[src/rtl/id_stage_pipelined.sv]
// Pipelined MIPS instruction-decode stage: register file with writeback bypass,
// load-use hazard stall, and a registered decode bundle behind a valid/ready handshake.
module id_stage_pipelined #(
  parameter int DATA_W   = 32,
  parameter int NUM_REGS = 32,
  parameter int ZERO_REG = 1,
  localparam int AW      = $clog2(NUM_REGS)
) (
  input  logic              clk,
  input  logic              reset,
  input  logic              in_valid,
  output logic              in_ready,
  input  logic [31:0]       instruction,
  input  logic              wb_en,
  input  logic [AW-1:0]     wb_addr,
  input  logic [DATA_W-1:0] wb_data,
  input  logic              ex_mem_read,
  input  logic [AW-1:0]     ex_rd,
  input  logic              flush,
  output logic              out_valid,
  input  logic              out_ready,
  output logic [DATA_W-1:0] read_data_1,
  output logic [DATA_W-1:0] read_data_2,
  output logic [DATA_W-1:0] extended_address,
  output logic [AW-1:0]     write_register,
  output logic              ctrl_reg_dest,
  output logic              ctrl_reg_write,
  output logic              ctrl_mem_read,
  output logic              ctrl_mem_write,
  output logic              ctrl_branch,
  output logic              illegal
);

  localparam logic [5:0] OP_RTYPE = 6'h00;
  localparam logic [5:0] OP_LW    = 6'h23;
  localparam logic [5:0] OP_SW    = 6'h2B;
  localparam logic [5:0] OP_BEQ   = 6'h04;
  localparam logic [5:0] OP_ADDI  = 6'h08;
  localparam logic       ZERO_EN  = (ZERO_REG != 0);
  localparam logic [AW-1:0] REG0  = {AW{1'b0}};

  logic [DATA_W-1:0] regs_r [NUM_REGS];

  logic [5:0]        op_s;
  logic [4:0]        rs_field_s, rt_field_s, rd_field_s;
  logic [AW-1:0]     rs_s, rt_s, rd_s;
  logic              wb_eff_s;
  logic              hazard_s;
  logic              advance_s;
  logic              load_s;
  logic              uses_rt_s;
  logic              dec_reg_dest_s, dec_reg_write_s, dec_mem_read_s;
  logic              dec_mem_write_s, dec_branch_s, dec_illegal_s;
  logic [DATA_W-1:0] opnd_1_s, opnd_2_s;
  logic [DATA_W-1:0] ext_s;
  logic [AW-1:0]     wreg_s;

  assign op_s       = instruction[31:26];
  assign rs_field_s = instruction[25:21];
  assign rt_field_s = instruction[20:16];
  assign rd_field_s = instruction[15:11];
  assign rs_s       = rs_field_s[AW-1:0];
  assign rt_s       = rt_field_s[AW-1:0];
  assign rd_s       = rd_field_s[AW-1:0];
  assign ext_s      = DATA_W'($signed(instruction[15:0]));

  // Writes to the hard-wired zero register are discarded before they can bypass or land.
  assign wb_eff_s  = wb_en & ~(ZERO_EN & (wb_addr == REG0));
  assign advance_s = out_ready | ~out_valid;
  assign hazard_s  = ex_mem_read & ((ex_rd != REG0) | ~ZERO_EN) & in_valid &
                     ((ex_rd == rs_s) | (uses_rt_s & (ex_rd == rt_s)));
  assign in_ready  = advance_s & ~hazard_s & ~flush;
  assign load_s    = advance_s & in_valid & ~hazard_s;

  // Opcode decode into control bits
  always_comb begin
    dec_reg_dest_s  = 1'b0;
    dec_reg_write_s = 1'b0;
    dec_mem_read_s  = 1'b0;
    dec_mem_write_s = 1'b0;
    dec_branch_s    = 1'b0;
    dec_illegal_s   = 1'b0;
    uses_rt_s       = 1'b0;
    case (op_s)
      OP_RTYPE: begin
        dec_reg_dest_s  = 1'b1;
        dec_reg_write_s = 1'b1;
        uses_rt_s       = 1'b1;
      end
      OP_LW: begin
        dec_reg_write_s = 1'b1;
        dec_mem_read_s  = 1'b1;
      end
      OP_SW: begin
        dec_mem_write_s = 1'b1;
        uses_rt_s       = 1'b1;
      end
      OP_BEQ: begin
        dec_branch_s = 1'b1;
        uses_rt_s    = 1'b1;
      end
      OP_ADDI: begin
        dec_reg_write_s = 1'b1;
      end
      default: begin
        dec_illegal_s = 1'b1;
      end
    endcase
  end

  // Destination register select
  always_comb begin
    if (dec_reg_dest_s) begin
      wreg_s = rd_s;
    end else begin
      wreg_s = rt_s;
    end
  end

  // Operand read with write-before-read bypass from the writeback port
  always_comb begin
    if (ZERO_EN && (rs_s == REG0)) begin
      opnd_1_s = {DATA_W{1'b0}};
    end else if (wb_eff_s && (wb_addr == rs_s)) begin
      opnd_1_s = wb_data;
    end else begin
      opnd_1_s = regs_r[rs_s];
    end
    if (ZERO_EN && (rt_s == REG0)) begin
      opnd_2_s = {DATA_W{1'b0}};
    end else if (wb_eff_s && (wb_addr == rt_s)) begin
      opnd_2_s = wb_data;
    end else begin
      opnd_2_s = regs_r[rt_s];
    end
  end

  // Register file array
  always_ff @(posedge clk) begin
    if (reset) begin
      for (int i = 0; i < NUM_REGS; i++) begin
        regs_r[i] <= {DATA_W{1'b0}};
      end
    end else if (wb_eff_s) begin
      regs_r[wb_addr] <= wb_data;
    end else begin
      regs_r[wb_addr] <= regs_r[wb_addr];
    end
  end

  // Decode bundle output register; holds while stalled by the execute stage
  always_ff @(posedge clk) begin
    if (reset) begin
      out_valid        <= 1'b0;
      read_data_1      <= {DATA_W{1'b0}};
      read_data_2      <= {DATA_W{1'b0}};
      extended_address <= {DATA_W{1'b0}};
      write_register   <= REG0;
      ctrl_reg_dest    <= 1'b0;
      ctrl_reg_write   <= 1'b0;
      ctrl_mem_read    <= 1'b0;
      ctrl_mem_write   <= 1'b0;
      ctrl_branch      <= 1'b0;
      illegal          <= 1'b0;
    end else if (flush) begin
      out_valid <= 1'b0;
    end else if (load_s) begin
      out_valid        <= 1'b1;
      read_data_1      <= opnd_1_s;
      read_data_2      <= opnd_2_s;
      extended_address <= ext_s;
      write_register   <= wreg_s;
      ctrl_reg_dest    <= dec_reg_dest_s;
      ctrl_reg_write   <= dec_reg_write_s;
      ctrl_mem_read    <= dec_mem_read_s;
      ctrl_mem_write   <= dec_mem_write_s;
      ctrl_branch      <= dec_branch_s;
      illegal          <= dec_illegal_s;
    end else if (advance_s) begin
      out_valid <= 1'b0;
    end else begin
      out_valid <= out_valid;
    end
  end

endmodule

[config.mk]
export PLATFORM = asap7
export DESIGN_NAME = id_stage_pipelined
export DESIGN_NICKNAME = d
export VERILOG_FILES = /design/src/rtl/id_stage_pipelined.sv
export SDC_FILE = /design/constraint.sdc
export NUM_CORES = 2
export LEC_CHECK = 0
export ABC_AREA = 1
export BUFFER_PORTS_ARGS = -buffer_cell BUFx2_ASAP7_75t_R
export CAP_MARGIN = 20
export CORE_UTILIZATION = 36
export CORNER = TC
export CTS_BUF_LIST = BUFx16f_ASAP7_75t_R
export DETAILED_ROUTE_END_ITERATION = 10
export GPL_TIMING_DRIVEN = 0
export PLACE_DENSITY = 0.5
export REMOVE_ABC_BUFFERS = 1
export SETUP_SLACK_MARGIN = 50.0
export SYNTH_ARGS = -nofsm -noshare
export SYNTH_HDL_FRONTEND = slang
export SYNTH_SLANG_ARGS = --single-unit
[constraint.sdc]
# times in ps, capacitances in fF
create_clock -name clk -period 590 [get_ports clk]
set_input_delay 29.5 -clock clk [delete_from_list [all_inputs] [get_ports clk]]
set_output_delay 29.5 -clock clk [all_outputs]
set_load 0.5 [all_outputs]
# Yosys cells after proc, flatten, opt, wreduce, memory -nomap -nowiden
# Memory sizes are Yosys's and may differ from the RTL's.
# Index checks and enable logic that the tools add are counted.
# totals
ff_bits,92
ram_bits,1024
inputBits,81
output_inout_bits,109
wordCells,78
memories,1
# op_classes
eq_ne,9
muxes,26
bitwise_logic,16
n_reduce_logical,15
# memory_table
memory,words,word_bits,rd,rd_ports_with_merged_regs,wr,line,text
regs_r,32,32,2,0,32,42,logic [DATA_W-1:0] regs_r [NUM_REGS];
# ops
operator,count
32-bit 2-to-1 mux,6
32-bit OR reduction,1
5-bit == test,4
1-bit 2-to-1 mux,18
5-bit zero test,3
"6-bit == test, second input constant",2
5-bit 2-to-1 mux,2
1-bit AND,9
"6-bit by 3-bit == test with 1-bit output, second input constant",1
"6-bit by 4-bit == test with 1-bit output, second input constant",1
6-bit zero test,1
3-bit OR reduction,2
5-bit nonzero test,1
5-bit OR reduction,1
1-bit NOT,4
2-bit AND reduction,2
1-bit bitwise OR,3
1-bit logical AND,2
2-bit nonzero test,1
2-bit OR reduction,1
0-bit != test,1

# Depth between registers and ports, before layout
# logic_depth
depth_word,10
mapped_depth,12
depth_no_buf,10

# Worst setup path after synthesis
# OpenSTA, ideal clock, no wires.
# synth_path
kind,input to register
from,input instruction[17]
to,register read_data_1[10]
arrival_time_ps,291.5
t_required_ps,568.5
setup_slack_ps,277.0
stages,12
n_path_buf,4
path_cell_list,BUFx2 > XNOR2x2 > NAND3x1 > NOR2x1 > AOI21x1 > OAI21x1 > BUFx3 > NOR2x1 > BUFx3 > BUFx3 > OAI21x1 > AOI21x1
# synth_between
elab_chain_cells,7
# synth_lines
item,line,text
"start, declared",13,"input logic [31:0] instruction,"
5-bit == test,71,((ex_rd == rs_s) | (uses_rt_s & (ex_rd == rt_s)));
1-bit AND,71,
1-bit bitwise OR,71,
1-bit AND,70,assign hazard_s = ex_mem_read & ((ex_rd != REG0) | ~ZERO_EN) & in_valid &
1-bit NOT,73,assign load_s = advance_s & in_valid & ~hazard_s;
1-bit AND,73,
2-bit AND reduction (no line),n/a,
"end signal, assigned",155,read_data_1 <= {DATA_W{1'b0}};
"end signal, assigned",169,read_data_1 <= opnd_1_s;
"end, declared",22,"output logic [DATA_W-1:0] read_data_1,"
# Every way passes these cells.
# A chain may end at the register's enable or synchronous reset.

==> results.yml <==
logic_synthesis:
  synth-seq-area-share: 0.322
  synth_compound_area_frac: 0.384
  synth-main-ff-cell: "DFFHQNx1"
  synth_most_common_cell: "OAI21x1"
  async_flop_share: 0
  synth_area_leader_cell: "DFFHQNx1"
  synth_adder_area_share: 0
  synth-simple-area-share: 0.195
  yosys_warnings: 1
  netlist_area_um2: 981
  ys_top_cells_by_area: "DFFHQNx1 (32%), OAI21x1 (15%), OAI22x1 (12%)"
  ys_ff_latch: 1084
  synthCells: 7799
  ys_types: 37
  synth_xor_area_frac: 0.00327
  synth_comb_area_leader: "compound AO/OA/AOI/OAI gates"
  yosys-top-cells-count: "OAI21x1 (1,240), DFFHQNx1 (1,084), NAND2x1 (790), OAI22x1 (789), INVx1 (778)"
  synth_top_area_frac: 0.322
  syn_avg_cell_area_um2: 0.126
timing:
  final.period_utilization: 0.929
  period_needed_ps: 548
  setup_viol: 0
  rsz0062_at_grt: "no"
  slew_headroom: -0.0321
  tightest_slew_ps: 330
  fmax_mhz: 1830
  hold_viol: 0
  slew_violations: 18
  fin_skew_ps: 10.3
  fin_hold_ws_ps: 17.3
drt:
  routedWlPerCell_um: 4.40
  drtAntennaViolNets: 0
  firstDrtPassIters: 4
  vias_per_cell: 9.18
  drc_errors: 0
  first_iter_violations: 1070
  wl_um: 37800
  via_count: 78900
cts:
  cts.sinks: 1084
  numCtsBuffers: 69
  cts_tree: "done"
  insertion_delay_ps: 98
  clockBufferDepth: 3
  clockRootBuffer: "BUFx16f"
  path_clk_slew_ps: 19
  htreeDepth: 3
finish:
  fillCellCount: 12900
  nets: 8038
  seqCellArea_um2: 316
  area_growth_pct: 12.3
  layout-drive-gt1-share: 0.189
  antenna-diode-count: 0
  multiInputGateArea_um2: 571
setup_path:
  crit_arrival_ps: 629
  cp-start-kind: "input port"
  cp_max_fo: 39
  critPathKind: "input port to register"
  worstPathRequired_ps: 671
  cp-end-kind: "register"
floorplan:
  fp-row-count: 193
  die_w_um: 54.2
  start_util: 0.361
  dieArea_um2: 2940
  ios: 190
  die_h_um: 54.2
  core_region_area_um2: 2720
grt:
  grt_max_degree: 85
  grt_usage: 0.147
  grt_pass1_wl_um: 49700
  grt_pass1_vias: 64300
  grt-ovfl-total: 0
worst_hold_path:
  hold_path_class: "input port to register"
run_status:
  run_status: "complete, but fails checks"
  violations: "slew limit"
power_and_ir_drop:
  p_sw_frac: 0.307
  pwr-share-seq: 0.448
  power.leakage_nw: 1050
  p_int_w: 0.00345
  power_switching_w: 0.00153
  finalPower_w: 0.00498
  power.density_nw_per_um2: 4520
  ir_worst_vdd_mv: 3.39
  clkPwrFrac: 0.355
  combPwrFrac: 0.197
placed_design:
  portBuffers: 189
  gp_congestion: 0.554
  dp_hpwl_um: 24600
job:
  drv_cap: 0
-- per-stage QoR --
| stage | TNS (ps) | util | worst slack, ps | instance area (um2) | cells |
|---|---|---|---|---|---|
| floorplan | -113658 | - | -1402 | 922 | 7049 |
| global placement | -1209080 | 0.351 | -5912 | 953 | 7819 |
| detailed placement | -21573 | 0.384 | -252 | 1040 | 8150 |
| CTS | 0 | 0.401 | 51.4 | 1090 | 8503 |
| global route | 0 | 0.405 | 53.0 | 1100 | 8590 |
| finish | 0 | 0.405 | 42.2 | 1100 | 8590 |
-- flip-flops by register name (all words and copies together), names as in the netlist --
signal and count:
ctrl_reg_write 1, read_data_2 32, read_data_1 32, write_register 5, regs_r 992, illegal 1
ctrl_mem_write 1, extended_address 16, ctrl_branch 1, ctrl_mem_read 1, out_valid 1, ctrl_reg_dest 1
-- layout by cell type, fill, tap and decap left out, types with 170 or more instances in the layout --
| cell type | synthesis | layout |
|---|---|---|
| OAI22x1 | 789 | 789 |
| AOI21x1 | 630 | 630 |
| INVx1 | 778 | 774 |
| DFFHQNx1 | 1084 | 1084 |
| BUFx16f | 0 | 170 |
| NOR2x1 | 564 | 563 |
| BUFx2 | 587 | 375 |
| OAI21x1 | 1240 | 1240 |
| AO21x1 | 282 | 282 |
| AND2x2 | 389 | 388 |
| NAND2x1 | 790 | 787 |
-- kinds of logic after synthesis --
kind of cell    count (synthesis)
buf+inv                      1545
simple gates                 2086
xor+xnor                       20
flops                        1084
compound gates               3064
-- power groups by stage --
stage | Clock (W) | Sequential (W) | Combinational [W]
floorplan | 0 | 0.00230 | 0.000525
global placement | 0 | 0.00230 | 0.00108
detailed placement | 0 | 0.00230 | 0.000899
CTS | 0.00177 | 0.00224 | 0.000940
global route | 0.00183 | 0.00223 | 0.00100
finish | 0.00177 | 0.00223 | 0.000979
-- per-layer routing --
metal,vias up,global-route usage,wire [um]
M1,26400,-,-
M2,45800,0.361,14900
M3,6161,0.289,17600
M4,447,0.0493,4650
M5,6,0.0167,630
M6,2,0,2
M7,-,0,1
-- worst max-delay path: stages --
cell and delay [ps]:
BUFx2 15, BUFx2 18, BUFx5 25, BUFx2 27
INVx2 45, AND2x4 32, AND3x4 62, BUFx24 51
BUFx16f 35, AND2x4 58, NOR2x2 68, INVx4 64
OAI21x1 19
-- worst paths after layout --
check / from / endpoint / slack, ps / cells after the start
setup / recovery: reset / regs_r[11][13]$_SDFFCE_PN0P_ / 42 / 13
hold / removal: wb_data[0] / regs_r[27][0]$_SDFFCE_PN0P_ / 17 / 5
hold reg to reg: regs_r[24][2]$_SDFFCE_PN0P_ / regs_r[24][2]$_SDFFCE_PN0P_ / 51 / 1
setup reg to reg: out_valid$_SDFFE_PP0P_ / read_data_1[7]$_SDFFE_PP0P_ / 179 / 16
-- timing repair --
item | CTS | global route
pin swaps | 6 | 6
setup buffers | 20 | 74
cloned | 12 | 13
hold buffers | 198 | 0
setup endpoints to repair | 141 | 76
hold endpoints to repair | 366 | 0
-- layout make-up --
type | instances | area share
multi-input combinational | 5171 | 0.519
sequential | 1084 | 0.287
timing repair buffer | 836 | 0.122
inverter | 795 | 0.0327
clock buffer | 73 | 0.0213
tap | 581 | 0.0154
clock inverter | 50 | 0.00339
Power figures use the tool's default switching activity.
